<file path="config.mk">
export PLATFORM = ihp-sg13g2
export DESIGN_NAME = alu_param_core
export DESIGN_NICKNAME = d
export VERILOG_FILES = /design/src/rtl/alu_param_core_pkg.sv /design/src/rtl/alu_param_core_mult.sv /design/src/rtl/alu_param_core.sv
export SDC_FILE = /design/constraint.sdc
export NUM_CORES = 1
export LEC_CHECK = 0
export BUFFER_PORTS_ARGS = -buffer_cell sg13g2_buf_2
export CELL_PAD_IN_SITES_DETAIL_PLACEMENT = 1
export CELL_PAD_IN_SITES_GLOBAL_PLACEMENT = 1
export CORE_ASPECT_RATIO = 1.1
export CORE_MARGIN = 22
export CORE_UTILIZATION = 50
export DETAILED_ROUTE_END_ITERATION = 6
export PLACE_DENSITY = 0.95
export SLEW_MARGIN = 10
export SYNTH_ARGS = -nofsm -noshare
export SYNTH_HDL_FRONTEND = slang
export SYNTH_HIERARCHICAL = 1
export SYNTH_SLANG_ARGS = --single-unit
</file>
<file path="constraint.sdc">
create_clock -name CLK -period 5.3 [get_ports CLK]
set_clock_uncertainty 0.2 [all_clocks]
set_input_delay 0.53 -clock CLK [delete_from_list [all_inputs] [get_ports CLK]]
set_output_delay 0.53 -clock CLK [all_outputs]
set_load 0.02 [all_outputs]
</file>
<file path="src/rtl/alu_param_core_pkg.sv">
// Shared types for the parametrised ALU core: op codes, operand-B select and FSM states.
package sv_alu_param_pkg;

  localparam int ALU_DATA_WIDTH = 8;

  typedef enum logic [3:0] {
    OP_ADD  = 4'd0,  OP_SUB  = 4'd1,  OP_MULT = 4'd2,  OP_SHL  = 4'd3,
    OP_SHR  = 4'd4,  OP_ROL  = 4'd5,  OP_ROR  = 4'd6,  OP_NOT  = 4'd7,
    OP_AND  = 4'd8,  OP_OR   = 4'd9,  OP_XOR  = 4'd10, OP_NAND = 4'd11,
    OP_NOR  = 4'd12, OP_XNOR = 4'd13, OP_INC  = 4'd14, OP_DEC  = 4'd15
  } alu_op_t;

  typedef enum logic [1:0] {
    MOVI_REG_B = 2'd0,
    MOVI_MEM   = 2'd1,
    MOVI_IMM   = 2'd2,
    MOVI_RSVD  = 2'd3
  } movi_t;

  typedef enum logic [1:0] {
    ST_IDLE = 2'd0,
    ST_MULT = 2'd1,
    ST_DONE = 2'd2
  } alu_state_t;

endpackage

</file>
<file path="src/rtl/alu_param_core_mult.sv">
// Iterative shift-add multiplier: consumes RADIX bits of B per cycle into a 2*DW accumulator.
// With ALU_FLAGS_EN defined it also reports whether the high half of the product is non-zero.
module alu_iter_mult #(
  parameter int DW    = 8,
  parameter int RADIX = 1
) (
  input  logic          clk,
  input  logic          rst_n,
  input  logic          i_start,
  input  logic [DW-1:0] i_a,
  input  logic [DW-1:0] i_b,
  output logic          o_done,
  output logic [DW-1:0] o_prod_lo
`ifdef ALU_FLAGS_EN
  ,
  output logic          o_hi_nz
`endif
);

  localparam int STEPS = DW / RADIX;
  localparam int CW    = (STEPS > 1) ? $clog2(STEPS) : 1;

  logic [2*DW-1:0] r_mcand;
  logic [2*DW-1:0] r_acc;
  logic [DW-1:0]   r_mplier;
  logic [CW-1:0]   r_cnt;
  logic            r_busy;
  logic [2*DW-1:0] w_partial;
  logic [2*DW-1:0] w_acc_nxt;
  logic            w_last;

  assign w_partial = r_mcand * {{(2*DW-RADIX){1'b0}}, r_mplier[RADIX-1:0]};
  assign w_acc_nxt = r_acc + w_partial;
  assign w_last    = (r_cnt == CW'(STEPS - 1));
  // done is asserted during the final step so the caller can register the result on the same edge
  assign o_done    = r_busy && w_last;
  assign o_prod_lo = w_acc_nxt[DW-1:0];
`ifdef ALU_FLAGS_EN
  assign o_hi_nz   = |w_acc_nxt[2*DW-1:DW];
`endif

  always_ff @(posedge clk or negedge rst_n) begin
    if (!rst_n) begin
      r_mcand  <= '0;
      r_acc    <= '0;
      r_mplier <= '0;
      r_cnt    <= '0;
      r_busy   <= 1'b0;
    end else if (i_start) begin
      r_mcand  <= {{DW{1'b0}}, i_a};
      r_mplier <= i_b;
      r_acc    <= '0;
      r_cnt    <= '0;
      r_busy   <= 1'b1;
    end else if (r_busy) begin
      r_acc    <= w_acc_nxt;
      r_mcand  <= r_mcand << RADIX;
      r_mplier <= r_mplier >> RADIX;
      r_cnt    <= r_cnt + CW'(1);
      if (w_last) r_busy <= 1'b0;
    end
  end

endmodule

</file>
<file path="src/rtl/alu_param_core.sv">
// Parametrised ALU core: operand-B mux, 16-op decode, registered result and multi-cycle MULT FSM.
// Optional ALU_FLAGS_EN adds the registered EX_FLAGS {ZERO,CARRY,OVF} port.
module alu_param_core
  import sv_alu_param_pkg::*;
#(
  parameter int DATA_WIDTH      = ALU_DATA_WIDTH,
  parameter int MULT_RADIX_BITS = 1
) (
  input  logic                  CLK,
  input  logic                  RST,
  input  logic                  ACT,
  output logic                  ALU_RDY,
  input  logic [3:0]            OP,
  input  logic [1:0]            MOVI,
  input  logic [DATA_WIDTH-1:0] REG_A,
  input  logic [DATA_WIDTH-1:0] REG_B,
  input  logic [DATA_WIDTH-1:0] IMM,
  input  logic [DATA_WIDTH-1:0] MEM,
  output logic [DATA_WIDTH-1:0] EX_ALU,
  output logic                  EX_ALU_VLD
`ifdef ALU_FLAGS_EN
  ,
  output logic [2:0]            EX_FLAGS
`endif
);

  localparam int DW = DATA_WIDTH;

  if (DW % MULT_RADIX_BITS != 0) begin : g_radix_chk
    $error("DATA_WIDTH must be a multiple of MULT_RADIX_BITS");
  end
  if (DW < 4) begin : g_width_chk
    $error("DATA_WIDTH must be at least 4");
  end

  alu_op_t       w_op;
  logic [DW-1:0] w_b;
  logic [DW-1:0] w_opnd;
  logic [DW-1:0] w_res;
  logic          w_accept;
  logic          w_mult_done;
  logic [DW-1:0] w_mult_lo;
  alu_state_t    r_state;
  logic          r_rdy;
  logic [DW-1:0] r_res;
  logic          r_vld;

  assign w_op     = alu_op_t'(OP);
  assign w_accept = ACT && r_rdy;

  always_comb begin
    w_b = '0;
    case (movi_t'(MOVI))
      MOVI_REG_B: w_b = REG_B;
      MOVI_MEM:   w_b = MEM;
      MOVI_IMM:   w_b = IMM;
      default:    w_b = '0;
    endcase
  end

  // INC/DEC reuse the adder/subtractor with a constant one as the second operand
  assign w_opnd = (w_op == OP_INC || w_op == OP_DEC) ? {{(DW-1){1'b0}}, 1'b1} : w_b;

  always_comb begin
    w_res = '0;
    case (w_op)
      OP_ADD, OP_INC: w_res = REG_A + w_opnd;
      OP_SUB, OP_DEC: w_res = REG_A - w_opnd;
      OP_SHL:  w_res = {REG_A[DW-2:0], 1'b0};
      OP_SHR:  w_res = {1'b0, REG_A[DW-1:1]};
      OP_ROL:  w_res = {REG_A[DW-2:0], REG_A[DW-1]};
      OP_ROR:  w_res = {REG_A[0], REG_A[DW-1:1]};
      OP_NOT:  w_res = ~REG_A;
      OP_AND:  w_res = REG_A & w_b;
      OP_OR:   w_res = REG_A | w_b;
      OP_XOR:  w_res = REG_A ^ w_b;
      OP_NAND: w_res = ~(REG_A & w_b);
      OP_NOR:  w_res = ~(REG_A | w_b);
      OP_XNOR: w_res = ~(REG_A ^ w_b);
      default: w_res = '0;
    endcase
  end

`ifdef ALU_FLAGS_EN
  logic [DW:0] w_add_x;
  logic [DW:0] w_sub_x;
  logic        w_carry;
  logic        w_ovf;
  logic        w_mult_hi_nz;
  logic [2:0]  r_flags;

  always_comb begin
    w_add_x = {1'b0, REG_A} + {1'b0, w_opnd};
    w_sub_x = {1'b0, REG_A} - {1'b0, w_opnd};
    w_carry = 1'b0;
    w_ovf   = 1'b0;
    case (w_op)
      OP_ADD, OP_INC: begin
        w_carry = w_add_x[DW];
        w_ovf   = (REG_A[DW-1] == w_opnd[DW-1]) && (w_add_x[DW-1] != REG_A[DW-1]);
      end
      OP_SUB, OP_DEC: begin
        w_carry = w_sub_x[DW];
        w_ovf   = (REG_A[DW-1] != w_opnd[DW-1]) && (w_sub_x[DW-1] != REG_A[DW-1]);
      end
      OP_SHL, OP_ROL: w_carry = REG_A[DW-1];
      OP_SHR, OP_ROR: w_carry = REG_A[0];
      default: ;
    endcase
  end

  assign EX_FLAGS = r_flags;
`endif

  alu_iter_mult #(
    .DW    (DW),
    .RADIX (MULT_RADIX_BITS)
  ) u_mult (
    .clk       (CLK),
    .rst_n     (RST),
    .i_start   (w_accept && (w_op == OP_MULT)),
    .i_a       (REG_A),
    .i_b       (w_b),
    .o_done    (w_mult_done),
    .o_prod_lo (w_mult_lo)
`ifdef ALU_FLAGS_EN
    ,
    .o_hi_nz   (w_mult_hi_nz)
`endif
  );

  always_ff @(posedge CLK or negedge RST) begin
    if (!RST) begin
      r_state <= ST_IDLE;
      r_rdy   <= 1'b1;
      r_res   <= '0;
      r_vld   <= 1'b0;
`ifdef ALU_FLAGS_EN
      r_flags <= '0;
`endif
    end else begin
      r_vld <= 1'b0;
      case (r_state)
        ST_IDLE: begin
          if (w_accept) begin
            if (w_op == OP_MULT) begin
              r_state <= ST_MULT;
              r_rdy   <= 1'b0;
            end else begin
              r_res <= w_res;
              r_vld <= 1'b1;
`ifdef ALU_FLAGS_EN
              r_flags <= {(w_res == '0), w_carry, w_ovf};
`endif
            end
          end
        end
        ST_MULT: begin
          if (w_mult_done) begin
            r_res   <= w_mult_lo;
            r_vld   <= 1'b1;
            r_state <= ST_DONE;
`ifdef ALU_FLAGS_EN
            r_flags <= {(w_mult_lo == '0), w_mult_hi_nz, 1'b0};
`endif
          end
        end
        // one cycle of recovery after the MULT result before new requests are taken
        ST_DONE: begin
          r_rdy   <= 1'b1;
          r_state <= ST_IDLE;
        end
        default: begin
          r_rdy   <= 1'b1;
          r_state <= ST_IDLE;
        end
      endcase
    end
  end

  assign ALU_RDY    = r_rdy;
  assign EX_ALU     = r_res;
  assign EX_ALU_VLD = r_vld;

endmodule

</file>
==> out/metrics.csv, run 1 <==
metric,value,unit
Power Density,151,mW/mm^2
initial antenna violation count,0,
Mapped Area,0.00708,mm^2
unrepaired setup endpoints after global routing,false,
synthesized instance count,572,
nets@finish,688,
syn_nets,613,
root buffer cell,buf_4,
post-synth top area share,0.277,
Critical Path Max Stage Delay,260,ps
placed wire-length estimate,15700,um
largest family of logic cells by synthesized area,simple AND/OR/NAND/NOR gates,
core area,0.0137,mm^2
DR iter-0 viols,370,
cells along the critical path,"buf_2, buf_1, nor2b_2, a22oi_1, inv_1, nor4_2, nand4_1, o21ai_1, xnor2_1, nor2b_1, a21oi_1, o21ai_1",
routed length per instance,29.8,um
DR pass1 iterations,5,
Sequential Area,0.00196,mm^2
Internal,0.758,mW
Synth Register Bits,40,
# fillers,1074,
worst r2r src,u_mult/r_mcand[0],
worst hold start,r_state[1],
Routed Antenna Nets,0,
syn_area_per_cell,12.4,um^2
worst hold path class,reg -> reg,
via count,4594,
DRC viols,0,
simple-gate share of the synthesized area,0.298,
post-CTS setup repair buffer count,0,
ranking of synthesized cells by area,"dfrbpq_1 (28%), o21ai_1 (9.5%), nand2_1 (6.6%), a21oi_1 (6.3%), nor2_1 (6.1%)",
Sw Pwr,0.401,mW
clk sinks,40,
multi-input logic area,0.00462,mm^2
largest net degree at the start of global routing,9,
Hold Slack,96.2,ps
number of hold buffers added after cts,0,
Max Fclk,370,MHz
Setup CP Type,in -> reg,
die height,169,um
final setup fails,0,
Worst EP required,5190,ps
Syn-to-layout area delta,8.73,%
H-tree depth,3,
Leakage,331,nW
total grt overflow,0,
critical path launch point type,input pin,
clock buffer depth,2,
endpoints failing hold,0,
GR Util All Layers,0.100,
Power Total,1.16,mW
reg2reg path depth,10,
Starting Density,0.517,
setup TNS,0,ps
ANT cells,0,
Rows,32,
clock-pin slew on the worst setup and hold paths,40,ps
worst-margin pin slew,483,ps
Most Frequent Cell on Critical Path,o21ai_1,
mux contribution to synthesized area,0.0412,
clock buffer count from CTS,9,
share of cells above drive strength 1,0.110,
sequential cell area fraction in the yosys report,0.277,
Tcrit/Tclk final,0.511,
number of global-route vias before repair,4477,
Critical Path Fanout Max,8,
Crit-path slowest cell,a22oi_1,
max-fanout violation count,0,
MaxCap Viol Count,0,
Max-slew headroom,0.807,
Net Sw Frac,0.346,
hold depth,1,
CP Data Arrival Time,2600,ps
CTS tree,built,
Max Slew Vio Count,0,
Final Wtd Congestion,0.550,
status,"complete, no violations",
sequential power share,0.488,
IO Count,51,
Comb pwr share,0.401,
Die Wd,157,um
Synth cell types,39,
VDD IR-drop max,0.00320,V
min cycle time layout,2710,ps
"area leader, netlist",dfrbpq_1,
XOR/XNOR Fraction of Synth Area,0.0656,
Vias per Instance,7.12,
DIE AREA,0.0266,mm^2
Compound-Gate Fraction of Synth Area,0.247,
clock power share,0.112,
Port Buffer Count,50,
drt total wl,19300,um
Worst-Skew Late Latency,230,ps
Syn. warnings,4,
first-pass GRT wire length,30400,um
CP endpoint kind,register,
CTS resizes,0,
CP Launch Point,MOVI[0],
tap cells,0,
## final cells by class
cell class	count	area share
Clock buffer	9	0.0170
Inverter	29	0.0238
Multi-Input combinational cell	468	0.600
Sequential cell	40	0.254
Timing Repair Buffer	99	0.105
## kinds of logic after synthesis
| kind of cell | after synthesis |
|---|---|
| multiplexers | 16 |
| AND/OR/NAND/NOR | 247 |
| buffers and inverters | 64 |
| flip-flops | 40 |
| XOR/XNOR | 32 |
| AO/OA/AOI/OAI | 173 |
## flip-flops by register name (all words and copies together) (netlist names), 2 cells and up
register         flops
u_mult/r_mcand       8
r_state              2
u_mult/r_cnt         3
EX_ALU               8
u_mult/r_mplier      8
u_mult/r_acc         8
## critical path, delay by kind of cell
family | cells | cell delay (ps)
simple gates | 4 | 750
compound gates | 4 | 610
buf+inv | 3 | 460
xor+xnor | 1 | 240
## cell usage in the layout, fill, tap and decap left out, drive strengths merged
cell type / Yosys / routed
buf: 35 / 108
o21ai: 74 / 74
nand2: 65 / 65
nor2: 61 / 61
a21oi: 50 / 50
dfrbpq: 40 / 40
inv: 29 / 29
nand3: 23 / 23
and2: 23 / 23
xnor2: 22 / 22
a22oi: 19 / 19
nor3: 18 / 18
a221oi: 18 / 18
mux2: 16 / 16
nor2b: 15 / 15
nand2b: 12 / 12
a21o: 12 / 12
xor2: 10 / 10
nor4: 7 / 7
or2: 5 / 5
nand4: 5 / 5
and3: 4 / 4
or3: 4 / 4
or4: 3 / 3
nand3b: 2 / 2
## Yosys cell counts
library cell / instances
inv_8: 1
xnor2_1: 22
nor2b_1: 14
nand2_1: 64
or2_1: 5
a21oi_2: 1
or4_1: 3
buf_16: 1
dfrbpq_1: 40
a21oi_1: 49
nand2b_1: 12
nor4_1: 6
a21o_1: 11
a22oi_1: 19
xor2_1: 10
mux2_2: 1
nand3_1: 23
a221oi_1: 18
nor2_2: 1
nor4_2: 1
nor2_1: 60
buf_1: 27
inv_2: 1
buf_4: 3
and3_1: 4
and2_1: 22
inv_4: 2
nor2b_2: 1
and2_2: 1
or3_1: 4
mux2_1: 15
o21ai_1: 74
nand2_2: 1
nor3_1: 18
a21o_2: 1
nand3b_1: 2
buf_2: 4
nand4_1: 5
inv_1: 25
## final timing paths
path,end,slack [ps]
setup / recovery,EX_ALU[7],2590
hold / removal,r_state[0],100
setup reg to reg,EX_ALU[6],3330
hold reg to reg,r_state[0],100
max in group asynchronous,EX_ALU[0],4000
min in group asynchronous,u_mult/r_mcand[0],340
## metrics by stage
stage | util | setup slack, ps | std cells | cell area (um^2)
after global routing | 0.562 | 2430 | 645 | 7700
after floorplan | - | 2960 | 572 | 7080
after detailed placement | 0.553 | 2420 | 636 | 7570
after global placement | 0.553 | 2540 | 636 | 7570
after CTS | 0.562 | 2650 | 645 | 7700
final | 0.562 | 2590 | 645 | 7700
## power groups by stage
stage / Clock (mW) / Combinational, mW / Sequential, mW
4_1_cts: 0.131 / 0.460 / 0.565
6_report: 0.129 / 0.465 / 0.566
3_5_place_dp: 0 / 0.453 / 0.569
3_3_place_gp: 0 / 0.426 / 0.562
5_1_grt: 0.142 / 0.509 / 0.575
2_1_floorplan: 0 / 0.316 / 0.562
## metal layers
layer | up-vias | track usage | wire (um)
Metal5 | - | 0 | 0
Metal4 | 0 | 0.00980 | 1530
Metal3 | 227 | 0.128 | 7220
Metal2 | 2182 | 0.281 | 10500
Metal1 | 2185 | - | -
No activity file was read; power rests on OpenSTA's default activity.
==> inputs of run 2 (changes only) <==
Settings changed: CORE_UTILIZATION 50 to 46, PLACE_DENSITY 0.95 to 0.91.
Clock period 5.3 ns to 2.7 ns, I/O delays scaled along.
==> out/metrics.csv, run 2 (synthesis gave the netlist of run 1 again) <==
metric,value,unit,change
status,"complete, no violations",,
VDD IR-drop max,0.00439,V,+37%
Leakage,427,nW,+29%
DRC viols,0,,unchanged
Final Cell Area,0.00772,mm^2,+0.28%
IO Count,51,,unchanged
number of hold buffers added after cts,0,,unchanged
root buffer cell,buf_4,,
DR pass1 iterations,4,,-1
CTS resizes,0,,unchanged
share of cells above drive strength 1,0.110,,-0.000510
core area,0.0152,mm^2,+11%
endpoints failing hold,0,,unchanged
placed wire-length estimate,15300,um,-2.4%
GR Util All Layers,0.0904,,-0.00953
Routed Antenna Nets,0,,unchanged
Final Wtd Congestion,0.560,,+1.8%
Die Wd,162,um,+3.1%
unrepaired setup endpoints after global routing,false,,
Power Total,2.26,mW,+94%
Syn-to-layout area delta,9.04,%,
clock buffer count from CTS,9,,unchanged
ANT cells,0,,unchanged
max-fanout violation count,0,,unchanged
most frequent cells in the layout,"o21ai_1 (74), nand2_1 (64), nor2_1 (60)",,
Tcrit/Tclk final,0.875,,
Metal2 wire length,10500,um,-0.37%
Worst-Skew Late Latency,230,ps,about the same
CTS tree,built,,
die height,174,um,+3.1%
worst-margin pin slew,417,ps,-65.8 ps
first-pass GRT wire length,29800,um,-2.2%
Max-slew headroom,0.834,,+0.0262
Rows,34,,+6.3%
final setup fails,0,,unchanged
Starting Density,0.467,,-0.0502
CP endpoint kind,register,,
drt total wl,18800,um,-2.5%
DR iter-0 viols,316,,-15%
post-CTS setup repair buffer count,0,,unchanged
total grt overflow,0,,unchanged
min cycle time layout,2360,ps,
largest net degree at the start of global routing,9,,unchanged
number of global-route vias before repair,4399,,-1.7%
worst hold path class,in -> reg,,
MaxCap Viol Count,0,,unchanged
clock buffer depth,2,,unchanged
Power Density,292,mW/mm^2,+94%
via count,4461,,-2.9%
"most common cell after layout, fill and taps aside",o21ai_1,,
Setup CP Type,in -> reg,,
placed inst area,0.00759,mm^2,+0.29%
Port Buffer Count,50,,unchanged
Final WS setup,338,ps,-2260 ps
post-place setup slack,138,ps,-2280 ps
critical path launch point type,input pin,,
Max Fclk,423,MHz,
Worst EP required,2620,ps,-2570 ps
nets@finish,691,,+0.44%
setup TNS,0,ps,unchanged
clock-pin slew on the worst setup and hold paths,40,ps,about the same
DIE AREA,0.0283,mm^2,+6.3%
H-tree depth,3,,unchanged
tap cells,0,,unchanged
WL Metal3,7350,um,+1.8%
DR WL Metal4,965,um,-37%
CP Data Arrival Time,2280,ps,-320 ps
Vias per Instance,6.88,,-3.3%
Max Slew Vio Count,0,,unchanged
routed length per instance,29.0,um,-2.9%
Critical Path Fanout Max,8,,unchanged
clk sinks,40,,unchanged
initial antenna violation count,0,,unchanged
==> run 2: critical path: stages <==
cell,delay [ps]
buf_2,80
buf_1,200
nor2b_2,140
a22oi_1,130
inv_1,140
buf_1,160
nor4_1,190
or4_1,160
a22oi_1,120
nor2_1,140
xnor2_1,130
a221oi_1,220
nor3_1,100
a21o_1,110
==> run 2: path summary, 6_finish.rpt <==
path	start	endpoint	slack [ps]	depth (start not counted)
setup / recovery	MOVI[0]	EX_ALU[3]	340	14
hold / removal	REG_A[1]	u_mult/r_mcand[1]	40	3
setup reg to reg	u_mult/r_acc[1]	EX_ALU[7]	840	11
hold reg to reg	EX_ALU[0]	EX_ALU[0]	90	2
max in group asynchronous	RST	u_mult/r_mcand[1]	1770	3
min in group asynchronous	RST	r_state[1]	90	1
==> run 2: layout make-up <==
type                            instances  area, um^2
Multi-Input combinational cell        468        4620
Clock buffer                            9         131
Fill cell                            1183        7450
Sequential cell                        40        1960
Inverter                               29         183
Timing Repair Buffer                  102         831
==> run 2: routing by layer <==
| metal | part of all wire | vias up | track usage |
|---|---|---|---|
| Metal2 | 0.56 | 2102 | 0.255 |
| Metal1 | - | 2185 | - |
| Metal4 | 0.051 | 0 | 0.00398 |
| Metal3 | 0.39 | 174 | 0.119 |
| Metal5 | 0 | - | 0 |
==> run 2: stage by stage <==
stage           util  hold WS, ps  std cells
2_1_floorplan      -         49.5        572
3_3_place_gp   0.500         73.2        639
3_5_place_dp   0.500         81.8        639
4_1_cts        0.509         31.9        648
5_1_grt        0.509         27.6        648
6_report       0.509         39.6        648
==> run 2: report_power, final <==
part	internal [mW]	switching (mW)	total [mW]
logic	0.364	0.519	0.882
registers	1.00	0.111	1.11
clock network	0.122	0.137	0.259
==> inputs of run 3 (changes only) <==
Settings changed: CORE_UTILIZATION 46 to 30, PLACE_DENSITY 0.91 to 0.65.
==> out/metrics.csv, run 3 (synthesis gave the netlist of run 1 again) <==
metric,value,unit,change
root buffer cell,buf_8,,
# fillers,1799,,+52%
Starting Density,0.305,,-0.162
most frequent cells in the layout,"o21ai_1 (74), nand2_1 (64), nor2_1 (60)",,
grt Metal4 use,0.00172,,-0.00226
endpoints failing hold,0,,unchanged
critical path launch point type,input pin,,
largest net degree at the start of global routing,9,,unchanged
max-fanout violation count,0,,unchanged
Vias per Instance,6.69,,-2.9%
worst-margin pin slew,422,ps,+5.28 ps
DR pass1 iterations,4,,unchanged
Final Wtd Congestion,0.536,,-4.3%
Final Non-Filler Cells,651,,+0.46%
via count,4353,,-2.4%
Setup CP Type,in -> reg,,
MaxCap Viol Count,0,,unchanged
placed wire-length estimate,16000,um,+4.4%
R2R Setup Slk,830,ps,about the same
Rows,42,,+24%
# placed instances,642,,+0.47%
final setup fails,0,,unchanged
total grt overflow,0,,unchanged
hold depth,2,,-1
Max Fclk,423,MHz,-0.15%
Worst EP required,2550,ps,-70 ps
worst r2r src,u_mult/r_mcand[0],,
R2R Path End,EX_ALU[7],,
share of cells above drive strength 1,0.112,,+0.00257
CTS tree,built,,
Tcrit/Tclk final,0.876,,+0.00131
Worst-Skew Late Latency,170,ps,-60 ps
drt total wl,19500,um,+3.9%
Hold Path End,EX_ALU[0],,
unrepaired setup endpoints after global routing,false,,
worst hold path class,reg -> reg,,
Port Buffer Count,50,,unchanged
H-tree depth,3,,unchanged
number of hold buffers added after cts,0,,unchanged
die height,205,um,+18%
multi-input logic area,0.00462,mm^2,unchanged
DRC viols,0,,unchanged
IO Count,51,,unchanged
routed length per instance,30.0,um,+3.4%
clock buffer count from CTS,9,,unchanged
Max-slew headroom,0.832,,-0.00211
nets@finish,694,,+0.43%
GR Util All Layers,0.0681,,-0.0224
Leakage,926,nW,+120%
VDD IR-drop max,0.00456,V,+3.8%
clock-pin slew on the worst setup and hold paths,30,ps,about the same
DIE AREA,0.0391,mm^2,+38%
"most common cell after layout, fill and taps aside",o21ai_1,,
CTS resizes,0,,unchanged
Die Wd,191,um,+17%
routing usage on Metal2,0.184,,-0.0705
setup TNS,0,ps,unchanged
clk sinks,40,,unchanged
Power Density,305,mW/mm^2,+4.6%
Critical Path Fanout Max,7,,-1
tap cells,0,,unchanged
CP Data Arrival Time,2210,ps,-70 ps
ANT cells,0,,unchanged
core area,0.0232,mm^2,+53%
number of global-route vias before repair,4615,,+4.9%
clock buffer depth,2,,unchanged
DR iter-0 viols,224,,-29%
initial antenna violation count,0,,unchanged
Top Usage Layer GRT,Metal2,,
status,"complete, no violations",,
first-pass GRT wire length,30900,um,+3.9%
worst hold start,EX_ALU[0],,
CP endpoint kind,register,,
post-CTS setup repair buffer count,0,,unchanged
min cycle time layout,2370,ps,+3.53 ps
reg2reg path depth,11,,unchanged
Routed Antenna Nets,0,,unchanged
Sequential Area,0.00196,mm^2,unchanged
Syn-to-layout area delta,10.6,%,
Max Slew Vio Count,0,,unchanged
GR Util Metal3,0.0970,,-0.0223
[run 3: cell count changes in the layout (fill, tap and decap cells not counted), sizes merged]
cell / delta
buf: +3
[run 3: area by class of cell]
class | count | share of cell area
Multi-Input combinational cell | 468 | 0.590
Sequential cell | 40 | 0.250
Timing Repair Buffer | 105 | 0.109
Clock buffer | 9 | 0.0271
Inverter | 29 | 0.0234
[run 3: power breakdown]
| group | internal [mW] | switching (mW) |
|---|---|---|
| sequential | 1.01 | 0.111 |
| combinational | 0.364 | 0.511 |
| clock | 0.244 | 0.155 |
| total | 1.61 | 0.776 |
[run 3: through the flow]
stage	area, um^2	util	power [mW]	setup WS, ps	hold WS [ps]
floorplan	7080	-	1.72	624	49.5
global placement	7620	0.328	1.96	204	70.7
detailed placement	7620	0.328	2.00	210	81.7
CTS	7830	0.337	2.41	388	91.5
global route	7830	0.337	2.56	179	116
finish	7830	0.337	2.39	335	92.1
[run 3: worst max path at each step]
stage / startpoint / end / slack [ps]
floorplan: MOVI[0] / EX_ALU[7] / 620
global placement: MOVI[0] / EX_ALU[7] / 200
detailed placement: MOVI[0] / EX_ALU[7] / 210
CTS: MOVI[0] / EX_ALU[7] / 390
global route: MOVI[0] / EX_ALU[7] / 180
finish: MOVI[0] / EX_ALU[7] / 330
[run 3: metal layers]
layer / vias up / part of all wire / wire length [um]
Metal5: - / 0 / 0
Metal1: 2195 / - / -
Metal4: 2 / 0.039 / 758
Metal3: 116 / 0.40 / 7840
Metal2: 2040 / 0.56 / 10900
[run 3: worst max-delay path, stage by stage]
cell and delay (ps):
buf_2 90, buf_1 170, mux2_1 200, a22oi_1 300, inv_1 230, nor3_1 200, o21ai_1 140, a21oi_2 180
nor2b_1 170, nor3_1 70, a21o_1 130, o21ai_1 70
